===== config.mk =====
export PLATFORM = asap7
export DESIGN_NAME = mac_seq_stage
export DESIGN_NICKNAME = d
export VERILOG_FILES = /design/src/rtl/arf_pkg.sv /design/src/rtl/mac_seq_stage.sv
export SDC_FILE = /design/constraint.sdc
export NUM_CORES = 1
export LEC_CHECK = 0
export BUFFER_PORTS_ARGS = -buffer_cell BUFx2_ASAP7_75t_R
export CAP_MARGIN = 5
export CORE_UTILIZATION = 47
export CORNER = WC
export CTS_BUF_LIST = BUFx16f_ASAP7_75t_R
export CTS_CLUSTER_SIZE = 28
export DETAILED_ROUTE_END_ITERATION = 7
export PLACE_DENSITY = 0.81
export SKIP_CTS_REPAIR_TIMING = 1
export SLEW_MARGIN = 10
export SYNTH_ARGS = -nofsm -noshare
export SYNTH_HDL_FRONTEND = slang
export SYNTH_SLANG_ARGS = --single-unit

===== constraint.sdc =====
# times in ps, capacitances in fF
create_clock -name clk -period 382 [get_ports clk]
set_input_delay 38.2 -clock clk [delete_from_list [all_inputs] [get_ports clk]]
set_output_delay 38.2 -clock clk [all_outputs]
set_load 1 [all_outputs]

===== src/rtl/arf_pkg.sv =====
// -----------------------------------------------------------------------------
// arf_pkg
// Shared parameter defaults for the arithmetic datapath family.
//   ARF_DATA_WIDTH : default operand/result width
//   ARF_MAX_TAPS   : default maximum number of beats in one accumulation group
//   ARF_CNT_W      : default tap-counter width, wide enough to hold ARF_MAX_TAPS
// -----------------------------------------------------------------------------
package arf_pkg;

  localparam int ARF_DATA_WIDTH = 32;
  localparam int ARF_MAX_TAPS   = 16;
  localparam int ARF_CNT_W      = 5;

  // Smallest counter width that can represent the value n.
  function automatic int arf_cnt_width(input int n);
    int w;
    w = 1;
    while ((1 << w) <= n) w++;
    return w;
  endfunction

endpackage


===== src/rtl/mac_seq_stage.sv =====
// -----------------------------------------------------------------------------
// mac_seq_stage
// Sequential multiply-accumulate stage. Operand beats are registered (S1),
// multiplied by an externally bound multiplier into a product register (S2),
// then summed by an externally bound adder into an accumulator. A group ends
// on a beat flagged last, or is force-closed at MAX_TAPS beats (sets ovf).
//
// Ports
//   clk, rst            : rising-edge clock, synchronous active-high reset
//   in_valid/in_ready   : operand beat handshake
//   in_a, in_b, in_last : sample, coefficient, end-of-group flag
//   mul_in_0/1, mul_out : operands to / result from the external multiplier
//   add_in_0/1, add_out : operands to / result from the external adder
//   out_valid/out_ready : result handshake
//   out_data, out_taps  : accumulated sum and number of beats in the group
//   ovf                 : sticky, a group was force-terminated at MAX_TAPS
// -----------------------------------------------------------------------------
module mac_seq_stage
  import arf_pkg::*;
#(
  parameter int DATA_WIDTH = ARF_DATA_WIDTH,
  parameter int MAX_TAPS   = ARF_MAX_TAPS,
  parameter int CNT_W      = ARF_CNT_W
) (
  input  logic                  clk,
  input  logic                  rst,
  input  logic                  in_valid,
  output logic                  in_ready,
  input  logic [DATA_WIDTH-1:0] in_a,
  input  logic [DATA_WIDTH-1:0] in_b,
  input  logic                  in_last,
  output logic [DATA_WIDTH-1:0] mul_in_0,
  output logic [DATA_WIDTH-1:0] mul_in_1,
  input  logic [DATA_WIDTH-1:0] mul_out,
  output logic [DATA_WIDTH-1:0] add_in_0,
  output logic [DATA_WIDTH-1:0] add_in_1,
  input  logic [DATA_WIDTH-1:0] add_out,
  output logic                  out_valid,
  input  logic                  out_ready,
  output logic [DATA_WIDTH-1:0] out_data,
  output logic [CNT_W-1:0]      out_taps,
  output logic                  ovf
);

  logic                  stall;
  logic                  s1_valid;
  logic                  s1_last;
  logic [DATA_WIDTH-1:0] s1_a;
  logic [DATA_WIDTH-1:0] s1_b;
  logic                  s2_valid;
  logic                  s2_last;
  logic [DATA_WIDTH-1:0] s2_prod;
  logic [DATA_WIDTH-1:0] acc;
  logic [CNT_W-1:0]      count;
  logic                  first_beat;
  logic                  terminal;

  // The whole pipeline freezes only while a finished result waits downstream.
  assign stall    = out_valid && !out_ready;
  assign in_ready = !stall;

  assign mul_in_0 = s1_a;
  assign mul_in_1 = s1_b;

  // A new group starts from zero instead of the previous group's sum.
  assign add_in_0 = first_beat ? '0 : acc;
  assign add_in_1 = s2_prod;

  // count holds beats already folded in, so the current beat is count+1.
  assign terminal = s2_last || (count == CNT_W'(MAX_TAPS - 1));

  // Operand and product pipeline registers.
  always_ff @(posedge clk) begin
    if (rst) begin
      s1_valid <= 1'b0;
      s1_last  <= 1'b0;
      s1_a     <= '0;
      s1_b     <= '0;
      s2_valid <= 1'b0;
      s2_last  <= 1'b0;
      s2_prod  <= '0;
    end else if (!stall) begin
      s1_valid <= in_valid;
      if (in_valid) begin
        s1_a    <= in_a;
        s1_b    <= in_b;
        s1_last <= in_last;
      end
      s2_valid <= s1_valid;
      s2_last  <= s1_last;
      s2_prod  <= mul_out;
    end
  end

  // Accumulator, tap counter and output register. Reset discards any
  // partial group, so no result is ever produced for it.
  always_ff @(posedge clk) begin
    if (rst) begin
      acc        <= '0;
      count      <= '0;
      first_beat <= 1'b1;
      out_valid  <= 1'b0;
      out_data   <= '0;
      out_taps   <= '0;
      ovf        <= 1'b0;
    end else if (!stall) begin
      // Not stalled means any held result is being taken this cycle;
      // a terminal beat below overrides this with a fresh result.
      out_valid <= 1'b0;
      if (s2_valid) begin
        acc <= add_out;
        if (terminal) begin
          count      <= '0;
          first_beat <= 1'b1;
          out_valid  <= 1'b1;
          out_data   <= add_out;
          out_taps   <= count + 1'b1;
          if (!s2_last) ovf <= 1'b1;
        end else begin
          count      <= count + 1'b1;
          first_beat <= 1'b0;
        end
      end
    end
  end

endmodule


===== asap7_excerpts/config.mk =====
# Some lines of asap7/config.mk
# The design's config.mk overrides what is set with ?=.
export DONT_USE_CELLS          = *x1p*_ASAP7* *xp*_ASAP7*
export DONT_USE_CELLS          += SDF* ICG*
export IO_PLACER_H             ?= M4
export IO_PLACER_V             ?= M5
export MIN_ROUTING_LAYER       ?= M2
export MIN_CLK_ROUTING_LAYER   ?= M4
export MAX_ROUTING_LAYER       ?= M7

===== asap7_excerpts/tech.lef =====
# Some lines of asap7/lef/asap7_tech_1x_201209.lef
LAYER M1
  TYPE ROUTING ;
  DIRECTION VERTICAL ;
  PITCH 0.036 ;
  WIDTH 0.018 ;
END M1
LAYER M2
  TYPE ROUTING ;
  DIRECTION HORIZONTAL ;
  WIDTH 0.018 ;
  PITCH 0.045 0.036 ;
END M2
LAYER M3
  TYPE ROUTING ;
  DIRECTION VERTICAL ;
  PITCH 0.036 ;
  WIDTH 0.018 ;
END M3
LAYER M4
  TYPE ROUTING ;
  DIRECTION HORIZONTAL ;
  PITCH 0.048 ;
  WIDTH 0.024 ;
END M4
LAYER M5
  TYPE ROUTING ;
  DIRECTION VERTICAL ;
  PITCH 0.048 ;
  WIDTH 0.024 ;
END M5
LAYER M6
  TYPE ROUTING ;
  DIRECTION HORIZONTAL ;
  PITCH 0.064 ;
  WIDTH 0.032 ;
END M6
LAYER M7
  TYPE ROUTING ;
  DIRECTION VERTICAL ;
  PITCH 0.064 ;
  WIDTH 0.032 ;
  TYPE ROUTING ;
  DIRECTION VERTICAL ;
END M7
# Some lines of asap7/lef/asap7sc7p5t_28_R_1x_220121a.lef
SITE asap7sc7p5t
  CLASS CORE ;
  SIZE 0.054 BY 0.270 ;
END asap7sc7p5t

===== asap7_excerpts/setRC.tcl =====
# Some lines of asap7/setRC.tcl
# kohm/um and fF/um, for estimates until the routed wires are extracted.
set_layer_rc -layer M2 -resistance 4.62311E-02 -capacitance 1.84542E-01
set_layer_rc -layer M3 -resistance 3.63251E-02 -capacitance 1.53955E-01
set_layer_rc -layer M4 -resistance 2.03083E-02 -capacitance 1.89434E-01
set_layer_rc -layer M5 -resistance 1.93005E-02 -capacitance 1.71593E-01
set_layer_rc -layer M6 -resistance 1.18619E-02 -capacitance 1.76146E-01
set_layer_rc -layer M7 -resistance 1.25311E-02 -capacitance 1.47030E-01
set_wire_rc -signal -resistance 3.23151E-02 -capacitance 1.73323E-01
set_wire_rc -clock -resistance 5.13971E-02 -capacitance 1.44549E-01

===== asap7_excerpts/cells.lib =====
/* An excerpt, not the whole library; the values are those that the flow read. It holds, for a
   selection of cell families, the type with the most instances after synthesis of run 1. Some cells
   of the worst setup path after synthesis of run 1 are included. Delay tables are given for some
   arcs of that path, cut to the rows and columns near its slews and loads. The other tables are
   samples, cut to their first index points. All files have the units and conditions of the first.
   Everything else is left out. */
/* asap7/lib/NLDM/asap7sc7p5t_INVBUF_RVT_SS_nldm_220122.lib.gz */
library (asap7sc7p5t_INVBUF_RVT_SS_nldm_211120) {
  delay_model : table_lookup;
  capacitive_load_unit (1,ff);
  leakage_power_unit : "1pW";
  time_unit : "1ps";
  voltage_unit : "1V";
  input_threshold_pct_fall : 50;
  input_threshold_pct_rise : 50;
  nom_temperature : 100;
  nom_voltage : 0.63;
  output_threshold_pct_fall : 50;
  output_threshold_pct_rise : 50;
  slew_lower_threshold_pct_fall : 10;
  slew_lower_threshold_pct_rise : 10;
  slew_upper_threshold_pct_fall : 90;
  slew_upper_threshold_pct_rise : 90;
  operating_conditions (PVT_0P63V_100C) {
    process : 1;
    temperature : 100;
    voltage : 0.63;
  }
  lu_table_template (delay_template_7x7_x1) {
    variable_1 : input_net_transition;
    variable_2 : total_output_net_capacitance;
  }
  cell (BUFx2_ASAP7_75t_R) {
    area : 0.0729;
    leakage_power () {
      value : 1885.9;
    }
    pin (Y) {
      direction : output;
      function : "A";
    }
    pin (A) {
      direction : input;
      capacitance : 0.5065;
    }
  }
  cell (BUFx6f_ASAP7_75t_R) {
    area : 0.1458;
    pin (Y) {
      direction : output;
      function : "A";
      timing () {
        related_pin : "A";
        timing_sense : positive_unate;
        timing_type : combinational;
        cell_rise (delay_template_7x7_x1) {
          index_1 ("20, 40");
          index_2 ("2.88, 5.76, 11.52");
          values ( \
            "26.0903, 29.8465, 36.5101", \
            "32.6793, 36.4116, 43.1712" \
          );
        }
      }
    }
    pin (A) {
      direction : input;
      capacitance : 1.11924;
    }
  }
  cell (INVx1_ASAP7_75t_R) {
    area : 0.04374;
    leakage_power () {
      value : 707.158;
    }
    pin (Y) {
      direction : output;
      function : "!A";
    }
    pin (A) {
      direction : input;
      capacitance : 0.578766;
    }
  }
}
/* asap7/lib/NLDM/asap7sc7p5t_OA_RVT_SS_nldm_211120.lib.gz */
library (asap7sc7p5t_OA_RVT_SS_nldm_211120) {
  lu_table_template (delay_template_7x7_x1) {
    variable_1 : input_net_transition;
    variable_2 : total_output_net_capacitance;
  }
  power_lut_template (power_template_7x7_x1) {
    variable_1 : input_transition_time;
    variable_2 : total_output_net_capacitance;
  }
  cell (OA211x2_ASAP7_75t_R) {
    area : 0.11664;
    leakage_power () {
      value : 2244.72;
    }
    pin (Y) {
      direction : output;
      function : "(A1 * B * C) + (A2 * B * C)";
      timing () {
        related_pin : "A2";
        timing_sense : positive_unate;
        timing_type : combinational;
        cell_rise (delay_template_7x7_x1) {
          index_1 ("20, 40, 80");
          index_2 ("1.44, 2.88");
          values ( \
            "41.541, 48.0157", \
            "47.8231, 54.2805", \
            "58.3375, 64.9339" \
          );
        }
      }
      internal_power () {
        related_pin : "C";
        when : "(!A1 * A2 * B)";
        rise_power (power_template_7x7_x1) {
          index_1 ("5, 10");
          index_2 ("1.44, 2.88");
          values ( \
            "0.144204, 0.147983", \
            "0.143526, 0.147316" \
          );
        }
      }
    }
    pin (A1) {
      direction : input;
      capacitance : 0.452518;
    }
    pin (A2) {
      direction : input;
      capacitance : 0.481403;
    }
    pin (B) {
      direction : input;
      capacitance : 0.364942;
    }
    pin (C) {
      direction : input;
      capacitance : 0.375156;
    }
  }
  cell (OA21x2_ASAP7_75t_R) {
    area : 0.10206;
    pin (Y) {
      direction : output;
      function : "(A1 * B) + (A2 * B)";
      timing () {
        related_pin : "A2";
        timing_sense : positive_unate;
        timing_type : combinational;
        cell_fall (delay_template_7x7_x1) {
          index_1 ("20, 40, 80");
          index_2 ("1.44, 2.88");
          values ( \
            "40.2472, 45.5464", \
            "46.4492, 51.7218", \
            "56.8295, 62.3002" \
          );
        }
      }
    }
    pin (A1) {
      direction : input;
      capacitance : 0.513005;
    }
    pin (A2) {
      direction : input;
      capacitance : 0.542924;
    }
    pin (B) {
      direction : input;
      capacitance : 0.531608;
    }
  }
}
/* asap7/lib/NLDM/asap7sc7p5t_SEQ_RVT_SS_nldm_220123.lib */
library (asap7sc7p5t_SEQ_RVT_SS_nldm_220123) {
  lu_table_template (delay_template_7x7) {
    variable_1 : input_net_transition;
    variable_2 : total_output_net_capacitance;
  }
  power_lut_template (passive_power_template_7x1) {
    variable_1 : input_transition_time;
  }
  cell (DFFHQNx1_ASAP7_75t_R) {
    area : 0.2916;
    leakage_power () {
      value : 3148.24;
    }
    pin (QN) {
      direction : output;
      function : "IQN";
      timing () {
        related_pin : "CLK";
        timing_sense : non_unate;
        timing_type : rising_edge;
        cell_fall (delay_template_7x7) {
          index_1 ("5, 10");
          index_2 ("0.72, 1.44, 2.88");
          values ( \
            "68.9433, 77.2515, 90.3294", \
            "70.7562, 79.0601, 92.1511" \
          );
        }
      }
    }
    pin (CLK) {
      direction : input;
      capacitance : 0.446638;
      internal_power () {
        when : "(!D * !QN)";
        fall_power (passive_power_template_7x1) {
          index_1 ("5, 10, 20");
          values ( \
            "0.451302, 0.449199, 0.445102" \
          );
        }
      }
    }
    pin (D) {
      direction : input;
      capacitance : 0.524726;
    }
    ff (IQN,IQNN) {
      clocked_on : "CLK";
      next_state : "!D";
    }
  }
}
/* asap7/lib/NLDM/asap7sc7p5t_SIMPLE_RVT_SS_nldm_211120.lib.gz */
library (asap7sc7p5t_SIMPLE_RVT_SS_nldm_211120) {
  lu_table_template (delay_template_7x7_x1) {
    variable_1 : input_net_transition;
    variable_2 : total_output_net_capacitance;
  }
  cell (NOR2x1_ASAP7_75t_R) {
    area : 0.08748;
    pin (Y) {
      direction : output;
      function : "(!A * !B)";
      timing () {
        related_pin : "B";
        timing_sense : negative_unate;
        timing_type : combinational;
        cell_rise (delay_template_7x7_x1) {
          index_1 ("10, 20, 40, 80");
          index_2 ("2.88, 5.76, 11.52");
          values ( \
            "27.5688, 45.9378, 82.7083", \
            "30.6211, 48.9933, 85.4895", \
            "36.9603, 55.316, 91.9271", \
            "47.462, 68.3238, 104.858" \
          );
        }
      }
    }
    pin (A) {
      direction : input;
      capacitance : 0.940205;
    }
    pin (B) {
      direction : input;
      capacitance : 0.955654;
    }
  }
  cell (OR4x1_ASAP7_75t_R) {
    area : 0.10206;
    pin (Y) {
      direction : output;
      function : "(A) + (B) + (C) + (D)";
      timing () {
        related_pin : "A";
        timing_sense : positive_unate;
        timing_type : combinational;
        cell_fall (delay_template_7x7_x1) {
          index_1 ("10, 20");
          index_2 ("1.44, 2.88");
          values ( \
            "56.9817, 67.0799", \
            "58.6737, 68.78" \
          );
        }
      }
    }
    pin (A) {
      direction : input;
      capacitance : 0.553988;
    }
    pin (B) {
      direction : input;
      capacitance : 0.50988;
    }
    pin (C) {
      direction : input;
      capacitance : 0.505853;
    }
    pin (D) {
      direction : input;
      capacitance : 0.524946;
    }
  }
}

# ---- Yosys cells after proc, flatten, opt, wreduce, memory -nomap -nowiden
# Index checks and enable logic that the tools add are counted.
dict set report op_classes {
  n_bitwise 2
  n_eq_ne 1
  mux 4
  addsub 1
  reduce_logical 8
}
# operator n
set ops {}
lappend ops {{32-bit 2-to-1 mux} 1}
lappend ops {{5-bit by 1-bit adder with 5-bit output (second input constant)} 1}
lappend ops {{5-bit by 4-bit equality test with 1-bit output (second input constant)} 1}
lappend ops {{5-bit 2-to-1 mux} 1}
lappend ops {{2-bit AND reduction} 2}
lappend ops {{4-bit AND reduction} 1}
lappend ops {{3-bit AND reduction} 1}
lappend ops {{1-bit zero test} 2}
lappend ops {{1-bit 2-to-1 mux} 2}
lappend ops {{1-bit NOT} 2}
lappend ops {{1-bit logical AND} 1}
lappend ops {{1-bit logical OR} 1}
dict set report word_totals {
  regBits 177
  out_inout_bits 168
}

# ---- Depth between registers and ports, before layout
# Gate-level depths: netlist of run 1.
dict set report logic_depth {
  ltp_word 4
  mapped_depth 8
  depth_no_buf 5
}

# ---- Worst setup path before layout of run 1
# OpenSTA, ideal clock, no wires.
dict set report synth_timing {
  path_type {flip-flop to flip-flop}
  from {register count[0]}
  to {register out_data[23]}
  n_path_buf 3
  path_stages_with_launch 8
  setup_ps 26.9
  arrival_time_ps 399.3
  setup_slack_ps -44.2
  period_less_slack_ps 426.2
  path_cell_list {DFFHQNx1 -> BUFx6f -> OR4x1 -> OA21x2 -> NOR2x1 -> BUFx2 -> OA211x2 -> BUFx6f}
}
dict set report synth_via {
  elab_chain_len 3
}
# item line_no
set synth_rtl {}
lappend synth_rtl {{start, declared} mac_seq_stage.sv:54} ;# logic [CNT_W-1:0] count;
lappend synth_rtl {{start signal, assigned} mac_seq_stage.sv:120} ;# count <= count + 1'b1;
lappend synth_rtl {{5-bit by 4-bit equality test with 1-bit output} mac_seq_stage.sv:70} ;# assign terminal = s2_last || (count == CNT_W'(MAX_TAPS - 1));
lappend synth_rtl {{1-bit logical OR} mac_seq_stage.sv:70}
lappend synth_rtl {{3-bit AND reduction (no source line)} -}
lappend synth_rtl {{end signal, assigned} mac_seq_stage.sv:116} ;# out_data <= add_out;
lappend synth_rtl {{end, declared} mac_seq_stage.sv:40} ;# output logic [DATA_WIDTH-1:0] out_data,
# No other way between the ends.
# A chain may end at the register's enable or synchronous reset.

# ---- Worst setup path after layout of run 1
dict set report layout_timing {
  from {register out_valid}
  to {register out_data[17]}
}
dict set report layout_via {
  elab_chain_len 3
}
# item line_no
set layout_rtl {}
lappend layout_rtl {{start, declared} mac_seq_stage.sv:38} ;# output logic out_valid,
lappend layout_rtl {{start signal, assigned} mac_seq_stage.sv:102} ;# out_valid <= 1'b0;
lappend layout_rtl {{start signal, assigned} mac_seq_stage.sv:109} ;# out_valid <= 1'b0;
lappend layout_rtl {{start signal, assigned} mac_seq_stage.sv:115} ;# out_valid <= 1'b1;
lappend layout_rtl {{1-bit logical AND} mac_seq_stage.sv:59} ;# assign stall = out_valid && !out_ready;
lappend layout_rtl {{1-bit NOT (no source line)} -}
lappend layout_rtl {{3-bit AND reduction (no source line)} -}
# No other way between the ends.

# ---- The excerpt's cells in the synthesized netlist of run 1
# cell_type n area_um2
set synth_cells_by_type {}
lappend synth_cells_by_type {BUFx2 220 16.038}
lappend synth_cells_by_type {DFFHQNx1 177 51.613}
lappend synth_cells_by_type {INVx1 175 7.654}
lappend synth_cells_by_type {OA211x2 167 19.479}
lappend synth_cells_by_type {BUFx6f 17 2.479}
lappend synth_cells_by_type {NOR2x1 5 0.437}
lappend synth_cells_by_type {OA21x2 4 0.408}
lappend synth_cells_by_type {OR4x1 4 0.408}
lappend synth_cells_by_type {{types not in the excerpt (14)} 234 21.287}
lappend synth_cells_by_type {{all cells} 1003 119.804}

# ---- Worst setup path after synthesis of run 1, arc by arc
# OpenSTA, ideal clock, no wires.
dict set report synth_path_start {
  path_type {flip-flop to flip-flop}
  launch_clk_at_ps 0.0
}
# cell_type pins edge_in_out in_slew_ps load_cap_fF arc_delay_ps out_arrival_ps
set synth_arcs {}
lappend synth_arcs {DFFHQNx1 CLK->QN rise->fall 0.0 1.12 71.7 71.7}
lappend synth_arcs {BUFx6f A->Y fall->fall 35.8 5.02 36.8 108.5}
lappend synth_arcs {OR4x1 A->Y fall->fall 16.3 2.59 66.1 174.6}
lappend synth_arcs {OA21x2 A2->Y fall->fall 41.9 2.58 51.1 225.7}
lappend synth_arcs {NOR2x1 B->Y fall->rise 23.8 4.41 41.6 267.3}
lappend synth_arcs {BUFx2 A->Y rise->rise 71.1 5.91 60.3 327.6}
lappend synth_arcs {OA211x2 A2->Y rise->rise 48.3 1.12 48.6 376.1}
lappend synth_arcs {BUFx6f A->Y rise->rise 20.5 0.52 23.2 399.3}
dict set report synth_path_end {
  arrival_time_ps 399.3
  required_ps 355.1
  setup_slack_ps -44.2
}

==> key figures, run 1 <==
Job
  • Maxcap violations: 0

Logic synthesis
  • Most numerous cell in the Yosys netlist: BUFx2
  • Synth top area cells: DFFHQNx1, OA211x2, BUFx2, INVx1, AO21x1
  • Yosys warns: 1
  • Gate Count Post-Synth: 1003
  • Avg Cell Area, Syn: 0.119 µm²
  • Ys flop type: DFFHQNx1
  • Ys async rst share: 0
  • Area share of the largest cell type after synthesis: 0.431
  • Syn Nets: 1136
  • Synth area leader: DFFHQNx1
  • Distinct cells, synth: 22
  • Seq/Total Area, Yosys: 0.431
  • Flip-flop and latch count after synthesis: 177
  • Mapped Area: 120 µm²
  • Commonest cells in the netlist: BUFx2, DFFHQNx1, INVx1

Timing
  • Worst Skew: 10.8 ps
  • RSZ-0062 raised after global routing: true
  • Min cycle time layout: 378 ps
  • Final Max Tran Viols: 0
  • F_max: 2650 MHz
  • Slew headroom: 0.341
  • Hold WS: 2.46 ps
  • # setup viols final: 0
  • Measured slew at the worst slew-check pin: 211 ps
  • Final Hold Viols: 0
  • Final period util: 0.989

Power and ir drop
  • Peak supply drop: 4.09 mV
  • PD cells: 7710 mW/mm²
  • Tot Pwr: 1.08 mW
  • P_leak: 1890 nW

Worst setup path
  • Worst EP required: 441 ps
  • CP Data Arrival Time: 437 ps
  • Worst setup EP type: flip-flop
  • Max FO, Critical Path: 42
  • Worst Setup Start Kind: flip-flop
  • Critical path class: flip-flop to flip-flop

Min path
  • Hold Path Class: input port to flip-flop

Routing
  • Routed WL: 2600 µm
  • Wire length per cell: 2.04 µm
  • First drt pass iteration count: 4
  • WL M2: 908 µm
  • Vias: 8661
  • # DRC: 0
  • Detailed router's first-iteration violation count: 230
  • M4 wire length: 390 µm
  • M3 WL post-DR: 1130 µm
  • DR vias/cell: 6.81
  • Remaining antenna violation count after routing: 0

Finish
  • # nets final: 1275
  • Design Area, Final: 140 µm²
  • Syn-to-layout area delta: 16.8%
  • Diodes inserted: 0
  • Utilization after layout: 0.561
  • Share of cells above drive strength 1: 0.552

Global routing
  • First-pass GRT wire length: 3930 µm
  • Total congestion overflow: 0
  • Total GRT Usage: 0.0929
  • Pin count of the biggest net entering global routing: 67
  • Number of global-route vias before repair: 7807

Die
  • # IOs: 301
  • Starting Density: 0.480
  • Chip Width: 18.0 µm
  • Die Area: 323 µm²
  • Die Y: 18.0 µm
  • Num rows: 58
  • Core box area: 249 µm²

Clocking
  • Root buffer cell: BUFx16f
  • Worst skew pair latency: 86 ps
  • H-Tree Depth: 4
  • Sink Count: 177
  • Cts bufs inserted: 17
  • CTS clock-pin slew for the worst setup and hold paths: 19 ps
  • Clk buf depth: 2
  • CTS tree: built

Outcome
  • Status: completed

Placement
  • Dpl cell area: 129 µm²
  • Gp weighted congestion: 0.560
  • IO Port Bufs: 300
  • Post-DP HPWL: 1850 µm
-- logic make-up after synthesis --
logic type                Yosys count  synth area share
DFF                               177             0.431
buffers and inverters             415             0.224
and+or+nand+nor                   160             0.118
AOI/OAI and AO/OA                 249             0.225
xor gates and xnor gates            2           0.00268
-- power breakdown --
group          switching (mW)  internal, mW
combinational          0.0560        0.0727
clock                   0.191         0.293
sequential            0.00617         0.458
-- flip-flops by register name, indices dropped and copies added, names as in the netlist, 5 cells and up --
| register | cells |
|---|---|
| out_taps | 5 |
| acc | 32 |
| add_in_1 | 32 |
| count | 5 |
| out_data | 32 |
| mul_in_0 | 32 |
| mul_in_1 | 32 |
-- metal layers --
layer,global-route usage,up-vias,share of wire
M7,0,-,0
M6,0,2,0
M5,0.0349,2,0.063
M4,0.0588,178,0.15
M3,0.166,717,0.44
M2,0.202,4380,0.35
M1,-,3382,-
-- cell type report --
type,instances,area [µm²]
clock buffers,20,6.42
well taps,116,3.38
inverters,175,7.74
repair buffers,360,27.4
multi-input cells,411,41.5
fillers,1229,110
flip-flops and latches,177,51.6
clock inverters,12,1.91
-- worst paths after layout --
path                                start  depth (start not counted)  slack (ps)            to
worst max-delay path            out_valid                          7           4  out_data[17]
worst min register to register        ovf                          1          81           ovf
worst max register to register  out_valid                          7           4  out_data[17]
worst min-delay path              in_last                          2           2       s1_last
-- through the flow --
| stage | setup WS (ps) | TNS, ps | cells |
|---|---|---|---|
| 6_report | 4.27 | 0 | 1271 |
| 5_1_grt | -7.55 | -113 | 1271 |
| 4_1_cts | -27.4 | -27.4 | 1238 |
| 3_5_place_dp | 19.1 | 0 | 1206 |
| 3_3_place_gp | 21.2 | 0 | 1206 |
| 2_1_floorplan | -41.0 | -1149 | 1003 |
-- critical path, stage by stage (launching register included) --
cell and delay (ps):
DFFHQNx1 85, NOR2x1 41, INVx4 25, BUFx3 32, NAND2x1 24, BUFx6f 61, OR3x1 38, OA211x2 38
-- layout by cell type (no fill, tap or decap), drive strengths merged --
| cell type | n |
|---|---|
| OR2 | 35 |
| OR5 | 1 |
| DFFHQN | 177 |
| AND4 | 1 |
| XOR2 | 1 |
| NOR2 | 5 |
| OR3 | 69 |
| OA21 | 4 |
| BUF | 380 |
| NAND2 | 9 |
| OR4 | 4 |
| AOI21 | 4 |
| NAND3 | 1 |
| AO21 | 71 |
| OAI21 | 3 |
| OA211 | 167 |
| CKINVDC | 4 |
| INV | 183 |
| AND2 | 35 |
| XNOR2 | 1 |
Power figures use the tool's default switching activity.
==> run 2: changes to the inputs <==
--- a/config.mk
+++ b/config.mk
@@ -12,7 +12,7 @@
 export CTS_BUF_LIST = BUFx16f_ASAP7_75t_R
 export CTS_CLUSTER_SIZE = 28
 export DETAILED_ROUTE_END_ITERATION = 7
-export PLACE_DENSITY = 0.81
+export PLACE_DENSITY = 0.89
 export SKIP_CTS_REPAIR_TIMING = 1
 export SLEW_MARGIN = 10
 export SYNTH_ARGS = -nofsm -noshare
==> key figures, run 2 (synthesis results as in run 1) <==
Outcome
  • Status: completed (unchanged)

Routing
  • Remaining antenna violation count after routing: 0 (unchanged)
  • DR vias/cell: 6.96 (was 6.81)
  • # DRC: 0 (unchanged)
  • First drt pass iteration count: 6 (was 4)
  • Detailed router's first-iteration violation count: 168 (was 230)
  • Wire length per cell: 2.08 µm (was 2.04 µm)
  • Routed WL: 2590 µm (was 2600 µm)
  • Vias: 8675 (was 8661)

Finish
  • Commonest cells after routing, fill and taps aside: BUFx2, DFFHQNx1, INVx1 (unchanged)
  • Fill cell count: 1218 (was 1229)
  • # nets final: 1251 (was 1275)
  • Diodes inserted: 0 (unchanged)
  • Most common cell after layout, fill and taps aside: BUFx2 (unchanged)
  • Syn-to-layout area delta: 15.7% (was 16.8%)
  • Share of cells above drive strength 1: 0.544 (was 0.552)
  • Design Area, Final: 139 µm² (was 140 µm²)

Clocking
  • H-Tree Depth: 4 (unchanged)
  • CTS clock-pin slew for the worst setup and hold paths: 20 ps (was 19 ps)
  • CTS tree: built (unchanged)
  • Sink Count: 177 (unchanged)
  • Clk buf depth: 2 (unchanged)
  • Worst skew pair latency: 83 ps (was 86 ps)
  • Root buffer cell: BUFx16f (unchanged)
  • Cts bufs inserted: 17 (unchanged)

Timing
  • # setup viols final: 0 (unchanged)
  • Min cycle time layout: 374 ps (was 378 ps)
  • Final Hold Viols: 0 (unchanged)
  • RSZ-0062 raised after global routing: true (unchanged)
  • Final Max Tran Viols: 0 (unchanged)
  • Final period util: 0.980 (was 0.989)
  • F_max: 2670 MHz (was 2650 MHz)
  • Measured slew at the worst slew-check pin: 200 ps (was 211 ps)
  • Hold WS: 3.81 ps (was 2.46 ps)
  • Worst Skew: 6.87 ps (was 10.8 ps)
  • Slew headroom: 0.376 (was 0.341)

Worst setup path
  • Max FO, Critical Path: 12 (was 42)
  • Worst EP required: 453 ps (was 441 ps)
  • CP Data Arrival Time: 446 ps (was 437 ps)
  • Worst setup EP type: flip-flop (unchanged)
  • Worst Setup Start Kind: flip-flop (unchanged)
  • Critical path class: flip-flop to flip-flop (unchanged)

Power and ir drop
  • NetSw: 266 µW (was 253 µW)
  • P_leak: 1860 nW (was 1890 nW)
  • Clk pwr share: 0.448 (was 0.449)
  • Combinational Power Share: 0.118 (was 0.120)
  • Sequential power share: 0.434 (was 0.431)
  • Sw frac: 0.249 (was 0.235)
  • Internal Power: 802 µW (was 823 µW)
  • PD cells: 7720 mW/mm² (was 7710 mW/mm²)
  • Peak supply drop: 4.40 mV (was 4.09 mV)

Placement
  • Gp weighted congestion: 0.569 (was 0.560)
  • Dpl cell area: 129 µm² (about the same)
  • Post-DP HPWL: 1880 µm (was 1850 µm)
  • IO Port Bufs: 300 (unchanged)

Die
  • # IOs: 301 (unchanged)
  • Chip Width: 18.0 µm (unchanged)
  • Die Y: 18.0 µm (unchanged)
  • Num rows: 58 (unchanged)
  • Core box area: 249 µm² (unchanged)
  • Starting Density: 0.480 (unchanged)
  • Die Area: 323 µm² (unchanged)

Global routing
  • Total congestion overflow: 0 (unchanged)
  • First-pass GRT wire length: 4010 µm (was 3930 µm)
  • Number of global-route vias before repair: 8068 (was 7807)
  • Pin count of the biggest net entering global routing: 67 (unchanged)
  • Total GRT Usage: 0.0943 (was 0.0929)

Min path
  • Hold Path Class: input port to flip-flop (unchanged)

Job
  • Maxcap violations: 0 (unchanged)
run 2: cell count changes in the layout (fill, tap and decap cells not counted), sizes merged:
cell	before	now
BUF	380	354
CKINVDC	4	8
INV	183	181
run 2: worst max-delay path: stages (launching register included):
cell and delay [ps]:
DFFHQNx1 83, OR4x1 67, OA21x2 50, BUFx2 54
OR3x1 53, OA211x2 55
run 2: metrics by stage:
stage	setup TNS, ps	power, mW	std cells	util	setup WS, ps
2_1_floorplan	-1149	0.578	1003	-	-41.0
5_1_grt	-60.1	1.09	1247	0.556	-3.97
6_report	0	1.07	1247	0.556	7.57
4_1_cts	-49.5	1.07	1240	0.553	-49.5
3_3_place_gp	0	0.600	1208	0.517	19.0
3_5_place_dp	0	0.601	1208	0.517	15.9
run 2: final timing paths:
path,from,end,slack (ps),depth (start not counted)
max,count[2],out_data[7],8,5
min,in_b[23],mul_in_1[23],4,2
max reg2reg,count[2],out_data[7],8,5
min reg2reg,ovf,ovf,81,1
run 2: power by group through the flow:
stage	sequential [mW]	combinational [mW]	clock [mW]
after floorplan	0.476	0.102	0
after CTS	0.464	0.126	0.483
final	0.464	0.126	0.479
after global placement	0.476	0.124	0
after detailed placement	0.476	0.125	0
after global routing	0.465	0.133	0.497
run 2: cell type report:
| class | count | area, µm² | share of cell area |
|---|---|---|---|
| Sequential cell | 177 | 51.6 | 0.373 |
| Multi-Input combinational cell | 411 | 41.5 | 0.299 |
| Timing Repair Buffer | 336 | 25.4 | 0.183 |
| Inverter | 175 | 7.74 | 0.0559 |
| Clock buffer | 18 | 5.77 | 0.0417 |
| Tap cell | 116 | 3.38 | 0.0244 |
| Clock inverter | 14 | 3.19 | 0.0230 |
run 2: per-layer routing:
layer	wire (µm)	part of all wire	vias up	GRT usage
M7	0	0	-	0
M6	0	0	0	0
M5	158	0.061	2	0.0356
M4	415	0.16	191	0.0598
M3	1130	0.44	716	0.171
M2	882	0.34	4432	0.201
M1	-	-	3334	-
